===== src/rtl/sal_arbiter_wrr_burst.sv =====
// Weighted round-robin arbiter with burst locking for one shared valid/ready channel.
// Optional per-requester burst counters: define SAL_ARBITER_WRR_STAT_EN.
module sal_arbiter_wrr_burst #(
  parameter int REQ_CNT      = 4,
  parameter int REQ_CNT_LG2  = $clog2(REQ_CNT),
  parameter int DATA_WIDTH   = 64,
  parameter int WEIGHT_WIDTH = 4
) (
  input  logic                    clk,
  input  logic                    rst_n,
  input  logic [REQ_CNT-1:0]      req_arr_i,
  input  logic [DATA_WIDTH-1:0]   data_arr_i [0:REQ_CNT-1],
  input  logic [REQ_CNT-1:0]      last_arr_i,
  input  logic [WEIGHT_WIDTH-1:0] weight_arr_i [0:REQ_CNT-1],
  output logic [REQ_CNT-1:0]      gnt_arr_o,
  output logic                    req_o,
  output logic [DATA_WIDTH-1:0]   data_o,
  output logic                    last_o,
  input  logic                    gnt_i
`ifdef SAL_ARBITER_WRR_STAT_EN
  ,
  input  logic                    stat_clr_i,
  output logic [31:0]             stat_burst_cnt_o [0:REQ_CNT-1]
`endif
);

  typedef enum logic {
    IDLE  = 1'b0,
    BURST = 1'b1
  } state_e;

  state_e                  state_q, state_d;
  logic [REQ_CNT_LG2-1:0]  prev_q, prev_d;
  logic [REQ_CNT_LG2-1:0]  owner_q, owner_d;
  logic [WEIGHT_WIDTH-1:0] credit_q, credit_d;

  logic                    sel_vld;
  logic [REQ_CNT_LG2-1:0]  sel_idx;
  logic [REQ_CNT_LG2-1:0]  scan_idx;
  logic                    act;
  logic                    accept;
  logic                    done;
  logic [WEIGHT_WIDTH-1:0] wgt;
  logic [WEIGHT_WIDTH-1:0] wgt_m1;

  // Pick the candidate: locked owner, the credited previous winner, or a rotating scan.
  always_comb begin
    sel_vld  = 1'b0;
    sel_idx  = '0;
    scan_idx = '0;
    if (state_q == BURST) begin
      sel_vld = 1'b1;
      sel_idx = owner_q;
    end else if (credit_q != '0 && req_arr_i[prev_q]) begin
      sel_vld = 1'b1;
      sel_idx = prev_q;
    end else begin
      // The last step wraps back onto prev_q itself.
      for (int i = 1; i <= REQ_CNT; i++) begin
        scan_idx = prev_q + REQ_CNT_LG2'(i);
        if (!sel_vld && req_arr_i[scan_idx]) begin
          sel_vld = 1'b1;
          sel_idx = scan_idx;
        end
      end
    end
  end

  // Zero-latency downstream mux; everything forced low while in reset.
  always_comb begin
    act       = rst_n & sel_vld;
    req_o     = act & req_arr_i[sel_idx];
    data_o    = act ? data_arr_i[sel_idx] : '0;
    last_o    = act & last_arr_i[sel_idx];
    accept    = req_o & gnt_i;
    done      = accept & last_o;
    gnt_arr_o = accept ? (REQ_CNT'(1) << sel_idx) : '0;
  end

  // Weight of zero still buys one burst.
  always_comb begin
    wgt    = weight_arr_i[sel_idx];
    wgt_m1 = (wgt == '0) ? '0 : wgt - WEIGHT_WIDTH'(1);
  end

  // Next-state: lock on a non-last beat, settle credit on the last beat.
  always_comb begin
    state_d  = state_q;
    prev_d   = prev_q;
    owner_d  = owner_q;
    credit_d = credit_q;
    if (accept) begin
      if (last_o) begin
        state_d = IDLE;
        if (sel_idx == prev_q && credit_q != '0) begin
          credit_d = credit_q - WEIGHT_WIDTH'(1);
        end else begin
          credit_d = wgt_m1;
          prev_d   = sel_idx;
        end
      end else if (state_q == IDLE) begin
        state_d = BURST;
        owner_d = sel_idx;
      end
    end
  end

  // Arbitration state; reset drops any lock at once.
  always_ff @(posedge clk or negedge rst_n) begin
    if (!rst_n) begin
      state_q  <= IDLE;
      prev_q   <= REQ_CNT_LG2'(REQ_CNT - 1);
      owner_q  <= '0;
      credit_q <= '0;
    end else begin
      state_q  <= state_d;
      prev_q   <= prev_d;
      owner_q  <= owner_d;
      credit_q <= credit_d;
    end
  end

`ifdef SAL_ARBITER_WRR_STAT_EN
  logic [31:0] cnt_q [0:REQ_CNT-1];

  // Saturating completed-burst counters; clear beats increment.
  always_ff @(posedge clk or negedge rst_n) begin
    if (!rst_n) begin
      for (int i = 0; i < REQ_CNT; i++) begin
        cnt_q[i] <= '0;
      end
    end else begin
      for (int i = 0; i < REQ_CNT; i++) begin
        if (stat_clr_i) begin
          cnt_q[i] <= '0;
        end else if (done && sel_idx == REQ_CNT_LG2'(i)
                     && cnt_q[i] != 32'hFFFF_FFFF) begin
          cnt_q[i] <= cnt_q[i] + 32'd1;
        end
      end
    end
  end

  // Expose the counters.
  always_comb begin
    for (int i = 0; i < REQ_CNT; i++) begin
      stat_burst_cnt_o[i] = cnt_q[i];
    end
  end
`else
  logic unused_done;

  // Burst-completion pulse only feeds the optional counters.
  always_comb begin
    unused_done = done;
  end
`endif

endmodule


===== config.mk =====
export PLATFORM = asap7
export DESIGN_NAME = sal_arbiter_wrr_burst
export DESIGN_NICKNAME = d
export VERILOG_FILES = /design/src/rtl/sal_arbiter_wrr_burst.sv
export SDC_FILE = /design/constraint.sdc
export NUM_CORES = 1
export LEC_CHECK = 0
export BUFFER_PORTS_ARGS = -buffer_cell BUFx4_ASAP7_75t_R
export CORE_MARGIN = 2
export CORE_UTILIZATION = 40
export CORNER = TC
export CTS_CLUSTER_SIZE = 24
export DETAILED_ROUTE_END_ITERATION = 10
export GPL_TIMING_DRIVEN = 0
export HOLD_SLACK_MARGIN = 8.0
export PLACE_DENSITY = 0.89
export SYNTH_ARGS = -nofsm -noshare
export SYNTH_HDL_FRONTEND = slang
export SYNTH_SLANG_ARGS = --single-unit

===== constraint.sdc =====
# times in ps, capacitances in fF
create_clock -name clk -period 400 [get_ports clk]
set_input_delay 20 -clock clk [delete_from_list [all_inputs] [get_ports clk]]
set_output_delay 20 -clock clk [all_outputs]
set_load 1 [all_outputs]

==> impl_metrics.py, run 1 <==
metrics = {
    "global_routing": {
        "grt_pass1_wl_mm": 4.54,
        "grt_pass1_vias": 7448,
        "grt_use_total": 0.136,
        "grt_max_degree": 11,
        "grt_overflow": 0,
    },
    "routing": {
        "post_drt_via_cell_ratio": 7.36,
        "drc": 0,
        "dr_wl_m4_um": 633,
        "drt-total-wl_mm": 3.27,
        "firstDrtPassIters": 4,
        "wl_per_cell_um": 2.89,
        "wl_m2_um": 970,
        "drt_iter0_drc": 157,
        "vias": 8324,
        "ant_nets": 0,
        "wl_m3_mm": 1.34,
    },
    "synthesis": {
        "seq_area_frac_synth": 0.0552,
        "synth_top_cell_area_share": 0.201,
        "syn_area_um2": 61.8,
        "async_flop_share": 1.00,
        "yosysTopAreaCell": "AND3x1",
        "synth.most_common_cell": "AND3x1",
        "synth_common_cells": "142 x AND3x1, 77 x AO21x1, 76 x AND2x2, 75 x OR3x1, 69 x BUFx2",
        "syn_inst": 637,
        "ys_top_cells_by_area": "AND3x1 20%, OA211x2 13%, AO21x1 11%",
        "ys_warn_count": 1,
        "ys_seq_elements": 9,
        "synth_cell_types": 33,
        "synth_area_per_cell_um2": 0.0970,
        "ys.flop_type": "DFFASRHQNx1",
    },
    "floorplanning": {
        "die_area_um2": 270,
        "initial_core_util": 0.411,
        "die_h_um": 16.4,
        "fp-row-count": 45,
        "die_x_um": 16.4,
        "num_io_pins": 353,
        "core-area_um2": 150,
    },
    "setup_path": {
        "critPathMaxStageDelay_ps": 67,
        "end_kind": "output port",
        "crit_path_start_kind": "flip-flop",
        "critical-path-top-delay-family": "compound AO/OA/AOI/OAI gates",
        "cp.required_ps": 380,
        "path_buf_inv": 4,
        "path_class": "reg -> out",
        "crit_arrival_ps": 468,
        "crit_fanout": 10,
        "crit_slowest_cell": "DFFASRHQNx1",
        "crit_chain": "BUFx3 > OR4x1 > OA21x2 > OA21x2 > AOI211x1 > AO211x2 > NAND2x2 > BUFx6f > BUFx6f > AND2x2 > OR3x1 > OA211x2 > BUFx4",
    },
    "timing": {
        "skew_ps": 2.01,
        "rsz0062_at_grt": "true",
        "final_hold_viol_count": 0,
        "setup_ws_ps": -88.0,
        "tns_ps": -5969,
        "min_period_ps": 488,
        "setup_viol": 79,
        "tightestPinTransition_ps": 58.5,
        "period_share": 1.22,
        "fmax_mhz": 2050,
        "final_max_slew_viol_count": 0,
        "slew_headroom": 0.817,
    },
    "layout": {
        "antenna_cells": 0,
        "num-nets-final": 1325,
        "syn_to_final_growth_pct": 78.3,
        "drive_gt1_frac": 0.626,
        "fillers": 833,
    },
    "clock_network": {
        "insertion_delay_ps": 47,
        "cts_max_level": 1,
        "tritoncts": "done",
        "clk_pin_slew_ps": 15,
        "cts_buffers": 3,
        "cts_max_path_buffers": 2,
        "cts_sinks": 9,
        "root_buffer": "BUFx4",
    },
    "place": {
        "port_buffers": 350,
        "dp_hpwl_mm": 2.68,
        "gp_congestion": 0.645,
    },
    "flow_run": {
        "drv_cap": 0,
    },
    "hold_path": {
        "hp-class": "in -> async",
    },
    "outcome": {
        "violations": "setup timing",
        "outcome": "finished with violations",
    },
}
-- cells by family (layout without fill, tap and decap cells) --
group | count (synthesis) | in the layout | share of synthesized area
and+or+nand+nor | 332 | 332 | 0.475
AOI/OAI and AO/OA | 197 | 197 | 0.348
buffers and inverters | 95 | 491 | 0.113
DFF | 9 | 9 | 0.0552
xor gates and xnor gates | 3 | 3 | 0.00779
other | 1 | 9 | 0.000708
-- layout make-up --
| class | count | area [um^2] | area share |
|---|---|---|---|
| Clock buffer | 4 | 0.379 | 0.00344 |
| Multi-Input combinational cell | 532 | 51.7 | 0.469 |
| Timing Repair Buffer | 392 | 41.6 | 0.377 |
| Buffer | 79 | 9.30 | 0.0844 |
| Inverter | 16 | 0.758 | 0.00688 |
| Tie cell | 9 | 0.394 | 0.00357 |
| Sequential cell | 9 | 3.41 | 0.0310 |
| Tap cell | 90 | 2.62 | 0.0238 |
-- cell usage in the layout, fill, tap and decap left out, types with 2 or more instances in the layout --
cell	instances
AND2x2	76
AND3x1	142
AND4x1	3
AO211x2	4
AO21x1	76
AO221x1	2
AO32x1	5
AOI211x1	2
AOI21x1	7
AOI221x1	2
AOI22x1	2
BUFx12f	12
BUFx2	39
BUFx3	37
BUFx4	322
BUFx4f	9
BUFx6f	55
DFFASRHQNx1	9
INVx1	14
NAND2x1	16
NAND3x1	2
NOR2x1	7
NOR2x2	2
OA211x2	68
OA21x2	14
OAI21x1	11
OR2x2	3
OR3x1	75
OR4x1	2
TIEHIx1	9
XNOR2x2	3
-- what timing repair did --
item / CTS / global route
resized for setup: 151 / 8
setup buffers: 27 / 7
hold buffers: 2 / 0
pin swaps: 15 / 4
cloned: 5 / 1
setup endpoints to repair: 79 / 79
hold endpoints to repair: 9 / 0
-- per-stage QoR --
step                cell area (um^2)  utilization  hold slack (ps)  std cells  setup WS, ps
global route                     110        0.733             10.0       1131         -94.9
global placement                 101        0.672             23.5       1085         -69.8
CTS                              109        0.726             10.0       1123         -81.5
finish                           110        0.733             9.21       1131         -88.0
detailed placement               101        0.672             23.5       1085         -71.6
floorplan                       62.6            -            -6.67        645         -40.7
-- per-layer routing --
| metal | share of wire | global-route usage |
|---|---|---|
| M2 | 0.30 | 0.263 |
| M3 | 0.41 | 0.251 |
| M4 | 0.19 | 0.0880 |
| M5 | 0.10 | 0.0689 |
| M6 | 0 | 0 |
| M7 | 0 | 0 |
-- worst register-to-register path, delay by kind of cell, from the launching register on --
kind	cells	stage delay (ps)
buffers and inverters	5	117
AO/OA/AOI/OAI	6	177
AND/OR/NAND/NOR	4	113
flip-flops	1	67
-- registers in the layout (all words and copies together), names as in the netlist --
name      cells
owner_q       2
credit_q      4
state_q       1
prev_q        2
-- final timing paths --
path | start | to | slack, ps | depth (start not counted)
min in group clk | weight_arr_i[3] | credit_q[3]$_DFFE_PN0P_ | 52 | 5
setup reg to reg | prev_q[1]$_DFFE_PN1P_ | credit_q[1]$_DFFE_PN0P_ | -78 | 15
hold / removal | rst_n | owner_q[0]$_DFFE_PN0P_ | 9 | 3
max in group asynchronous | rst_n | prev_q[1]$_DFFE_PN1P_ | 356 | 3
setup / recovery | prev_q[1]$_DFFE_PN1P_ | data_o[32] | -88 | 13
hold reg to reg | credit_q[3]$_DFFE_PN0P_ | credit_q[3]$_DFFE_PN0P_ | 65 | 1
Power of run 1 is left out: the tool's default activity adds up to more than one toggle a clock period on the data nets, which glitch-free logic cannot reach.
==> inputs of run 2 (changes only) <==
clock period = 405 ps   (was 400 ps; I/O delays follow)
==> run 2 against run 1 <==
Effect of this change: the run still ends with setup timing unresolved; count of clock-buffer cells in the layout unchanged; utilization up 1.6 points; routed wire length up 2.7%; setup slack better by 4.7 ps; sequential share of layout area down 0.067 points; design area up 2.2%; clock skew down 0.56 ps; sequential cell count unchanged; worst hold slack better by 2.2 ps; first-iteration DRC count up 15%; critical endpoint is now data_o[58]; largest cell class unchanged; final cell count up 0.27%.
==> impl_metrics.py, run 2 (synthesis results as in run 1) <==
metrics = {
    "timing": {
        "min_period_ps": 488,
        "tns_ps": -5907,
        "setup_ws_ps": -83.3,
        "final_hold_viol_count": 0,
        "final_max_slew_viol_count": 0,
        "rsz0062_at_grt": "true",
        "fmax_mhz": 2050,
        "skew_ps": 1.45,
        "period_share": 1.21,
        "slew_headroom": 0.810,
        "tightestPinTransition_ps": 60.8,
        "setup_viol": 79,
    },
    "setup_path": {
        "crit_path_start_kind": "flip-flop",
        "crit_arrival_ps": 468,
        "crit_fanout": 7,
        "crit_chain": "BUFx3 > OR5x1 > OA21x2 > OA21x2 > AOI211x1 > AO211x2 > NAND2x2 > BUFx6f > BUFx12f > AND2x4 > OR3x1 > OA211x2 > BUFx6f",
        "cp.required_ps": 385,
        "path_class": "reg -> out",
        "end_kind": "output port",
        "crit_slowest_cell": "DFFASRHQNx1",
        "critPathMaxStageDelay_ps": 67,
    },
    "global_routing": {
        "grt_use_total": 0.135,
        "grt_overflow": 0,
        "grt_pass1_vias": 7372,
        "grt_pass1_wl_mm": 4.53,
        "grt_max_degree": 11,
    },
    "routing": {
        "drt-total-wl_mm": 3.36,
        "wl_per_cell_um": 2.96,
        "post_drt_via_cell_ratio": 7.54,
        "drt_iter0_drc": 181,
        "vias": 8549,
        "drc": 0,
        "firstDrtPassIters": 6,
        "ant_nets": 0,
    },
    "layout": {
        "finish.instance_area_um2": 113,
        "antenna_cells": 0,
        "top_register": "credit_q",
        "num-nets-final": 1328,
        "syn_to_final_growth_pct": 82.3,
        "final_cell_mix": "313 x BUFx4, 142 x AND3x1, 76 x AO21x1",
        "final_common_cell": "BUFx4",
        "reg_top3": "credit_q (4), owner_q (2), prev_q (2)",
        "fillers": 784,
        "largest_register_ffs": 4,
        "drive_gt1_frac": 0.627,
    },
    "place": {
        "port_buffers": 350,
        "dp_hpwl_mm": 2.72,
        "gp_congestion": 0.628,
        "place_area_um2": 101,
    },
    "flow_run": {
        "drv_cap": 0,
    },
    "floorplanning": {
        "core-area_um2": 150,
        "fp-row-count": 45,
        "die_h_um": 16.4,
        "die_x_um": 16.4,
        "die_area_um2": 270,
        "num_io_pins": 353,
        "initial_core_util": 0.411,
    },
    "hold_path": {
        "hp-class": "in -> async",
    },
    "clock_network": {
        "cts_max_path_buffers": 2,
        "tritoncts": "done",
        "root_buffer": "BUFx4",
        "clk_pin_slew_ps": 15,
        "cts_max_level": 1,
        "insertion_delay_ps": 47,
        "cts_sinks": 9,
        "cts_buffers": 3,
    },
    "outcome": {
        "violations": "setup timing",
        "outcome": "finished with violations",
    },
}
[run 2: critical path: cells and delay by family (launching register included)]
family	cells	cell delay, ps
compound gates	5	144
buf+inv	4	98
simple gates	4	107
flops	1	67
[run 2: path summary, 6_finish.rpt]
check                           cells after the start  slack (ps)                       to                    start
worst min register to register                      1          63  credit_q[3]$_DFFE_PN0P_  credit_q[3]$_DFFE_PN0P_
worst min-delay path                                3          11   owner_q[0]$_DFFE_PN0P_                    rst_n
min in group clk                                    5          49  credit_q[3]$_DFFE_PN0P_          weight_arr_i[3]
worst max-delay path                               13         -83               data_o[58]    prev_q[1]$_DFFE_PN1P_
max in group asynchronous                           3         361    prev_q[0]$_DFFE_PN1P_                    rst_n
worst max register to register                     15         -65  credit_q[0]$_DFFE_PN0P_    prev_q[1]$_DFFE_PN1P_
[run 2: what timing repair did]
item | 4_1_cts | 5_1_grt
hold endpoints to repair | 9 | 0
endpoints found under the setup margin | 79 | 79
resized for setup | 106 | 118
pin swaps | 8 | 48
cloned | 3 | 5
setup buffers | 22 | 14
hold buffers | 2 | 0
[run 2: stage by stage]
step,util,setup slack [ps],hold slack (ps),cells
3_5_place_dp,0.671,-71.9,24.3,1085
6_report,0.750,-83.3,11.4,1134
3_3_place_gp,0.671,-72.5,24.2,1085
4_1_cts,0.711,-80.2,10.8,1116
5_1_grt,0.750,-92.4,9.18,1134
2_1_floorplan,-,-35.7,-6.42,645
[run 2: metal layers]
metal,track usage,wire [um],vias to the layer above,share of wire
M1,-,-,3145,-
M2,0.263,1010,4303,0.30
M3,0.250,1400,880,0.42
M4,0.0875,617,221,0.18
M5,0.0665,332,0,0.099
M6,0,0,0,0
M7,0,0,-,0
[run 2: layout make-up]
type | instances | area [um^2] | share of cell area
inverters | 16 | 0.758 | 0.00673
repair buffers | 396 | 42.4 | 0.376
plain buffers | 78 | 9.93 | 0.0882
multi-input cells | 532 | 52.8 | 0.468
tie cells | 9 | 0.394 | 0.00350
well taps | 90 | 2.62 | 0.0233
clock buffers | 4 | 0.379 | 0.00337
flip-flops and latches | 9 | 3.41 | 0.0303
Power of run 2 is left out for the same reason.
==> inputs of run 3 (changes only) <==
CORE_ASPECT_RATIO = 0.75   (was unset)
==> run 3 against run 2 <==
Effect of this change: sequential share of layout area about the same; utilization decreased by 0.70 points; largest cell class unchanged; via count decreased by 0.81%; critical path depth unchanged; global-route usage decreased by 0.20 points; routed wire length decreased by 3.3%; first-iteration DRC count increased by 11%; sequential cell count unchanged; the run still ends with setup timing unresolved; clock skew decreased by 0.25 ps; setup slack got worse by 3.9 ps.
==> impl_metrics.py, run 3 (synthesis results as in run 1) <==
metrics = {
    "timing": {
        "setup_ws_ps": -87.1,
        "final_hold_viol_count": 0,
        "fmax_mhz": 2030,
        "final_max_slew_viol_count": 0,
        "period_share": 1.22,
        "skew_ps": 1.20,
        "rsz0062_at_grt": "true",
        "tightestPinTransition_ps": 81.9,
        "whs_ps": 12.1,
        "min_period_ps": 492,
        "setup_viol": 79,
        "slew_headroom": 0.744,
    },
    "place": {
        "dp_hpwl_mm": 2.63,
        "gp_congestion": 0.630,
        "place_area_um2": 100,
        "port_buffers": 350,
        "dp.cells": 1073,
    },
    "clock_network": {
        "cts_buffers": 3,
        "cts_max_path_buffers": 2,
        "clk_pin_slew_ps": 14,
        "insertion_delay_ps": 47,
        "root_buffer": "BUFx4",
        "cts_max_level": 1,
        "cts_sinks": 9,
        "tritoncts": "done",
    },
    "global_routing": {
        "grt_max_degree": 11,
        "grt_overflow": 0,
        "grt_pass1_wl_mm": 4.51,
        "grt_pass1_vias": 7639,
        "grt_use_total": 0.133,
    },
    "routing": {
        "wl_per_cell_um": 2.89,
        "firstDrtPassIters": 4,
        "drc": 0,
        "post_drt_via_cell_ratio": 7.55,
        "wl_m3_mm": 1.21,
        "drt-total-wl_mm": 3.25,
        "wl_m2_um": 991,
        "drt_iter0_drc": 201,
        "ant_nets": 0,
        "vias": 8480,
        "dr_wl_m4_um": 660,
    },
    "layout": {
        "final_cells": 1123,
        "num-nets-final": 1329,
        "finish.instance_area_um2": 111,
        "final_common_cell": "BUFx4",
        "syn_to_final_growth_pct": 80.4,
        "largest_register_ffs": 4,
        "drive_gt1_frac": 0.629,
        "final_cell_mix": "316 x BUFx4, 142 x AND3x1, 76 x AO21x1",
        "antenna_cells": 0,
        "post-route-util": 0.743,
        "reg_top3": "credit_q (4), owner_q (2), prev_q (2)",
        "top_register": "credit_q",
    },
    "outcome": {
        "outcome": "finished with violations",
        "violations": "setup timing",
    },
    "floorplanning": {
        "initial_core_util": 0.412,
        "fp-row-count": 39,
        "die_h_um": 14.8,
        "num_io_pins": 353,
        "core-area_um2": 150,
        "die_x_um": 18.4,
        "die_area_um2": 271,
    },
    "setup_path": {
        "path_class": "reg -> out",
        "crit_chain": "BUFx3 > OR5x1 > OA21x2 > OA21x2 > BUFx6f > AO21x1 > AO32x1 > AO21x2 > BUFx6f > BUFx6f > OR3x1 > OA211x2 > BUFx6f",
        "critical-path-top-delay-family": "compound AO/OA/AOI/OAI gates",
        "cp.required_ps": 385,
        "critPathMaxStageDelay_ps": 68,
        "cp_common_cell": "BUFx6f",
        "crit_slowest_cell": "DFFASRHQNx1",
        "crit_arrival_ps": 472,
        "end_kind": "output port",
        "path_buf_inv": 5,
        "crit_path_start_kind": "flip-flop",
        "crit_fanout": 10,
    },
    "hold_path": {
        "hp-class": "in -> async",
    },
    "flow_run": {
        "drv_cap": 0,
    },
}
run 3: cell count changes in the layout (fill, tap and decap cells not counted), sizes merged:
cell,previous run,this run
BUF,478,479
run 3: area by class of cell:
class | count | area [um^2]
Tap cell | 78 | 2.27
Multi-Input combinational cell | 532 | 52.6
Inverter | 16 | 0.758
Sequential cell | 9 | 3.41
Clock buffer | 4 | 0.379
Fill cell | 830 | 38.7
Buffer | 77 | 9.36
Tie cell | 9 | 0.394
Timing Repair Buffer | 398 | 42.3
run 3: worst reg2reg max path, stage delays in order, from the launching register on:
cell	delay, ps
DFFASRHQNx1	68
BUFx3	28
OR5x1	38
OA21x2	19
OA21x2	23
AOI211x1	24
AO211x2	38
BUFx6f	25
BUFx6f	20
BUFx4f	22
AND3x1	31
AO211x2	33
NAND3x2	19
BUFx6f	25
OR3x1	31
AOI22x1	15
run 3: final timing paths:
kind                                         startpoint                       to  slack [ps]  cells after the start
worst max-delay path              prev_q[1]$_DFFE_PN1P_               data_o[38]         -87                     13
worst min-delay path                              rst_n   owner_q[0]$_DFFE_PN0P_          12                      3
worst max register to register    prev_q[1]$_DFFE_PN1P_  credit_q[0]$_DFFE_PN0P_         -72                     15
worst min register to register  credit_q[3]$_DFFE_PN0P_  credit_q[3]$_DFFE_PN0P_          63                      1
max in group asynchronous                         rst_n    prev_q[0]$_DFFE_PN1P_         362                      3
min in group clk                        weight_arr_i[3]  credit_q[0]$_DFFE_PN0P_          51                      5
run 3: metal layers:
layer	part of all wire	GRT usage
M3	0.37	0.219
M4	0.20	0.102
M7	0	0
M5	0.12	0.0807
M6	0.0012	0
M2	0.31	0.265
run 3: through the flow:
stage	TNS (ps)	worst slack (ps)
floorplan	-192	-35.7
global placement	-4654	-76.7
detailed placement	-4881	-78.6
CTS	-5570	-81.6
global route	-6860	-94.7
finish	-6141	-87.1
run 3: what timing repair did:
| action | in CTS | in global routing |
|---|---|---|
| resized for setup | 125 | 67 |
| hold buffers | 2 | 0 |
| cloned | 5 | 3 |
| pin swaps | 15 | 26 |
| endpoints found under the hold margin | 9 | 0 |
| setup buffers | 25 | 14 |
| endpoints found under the setup margin | 79 | 79 |
Power of run 3 is left out for the same reason.
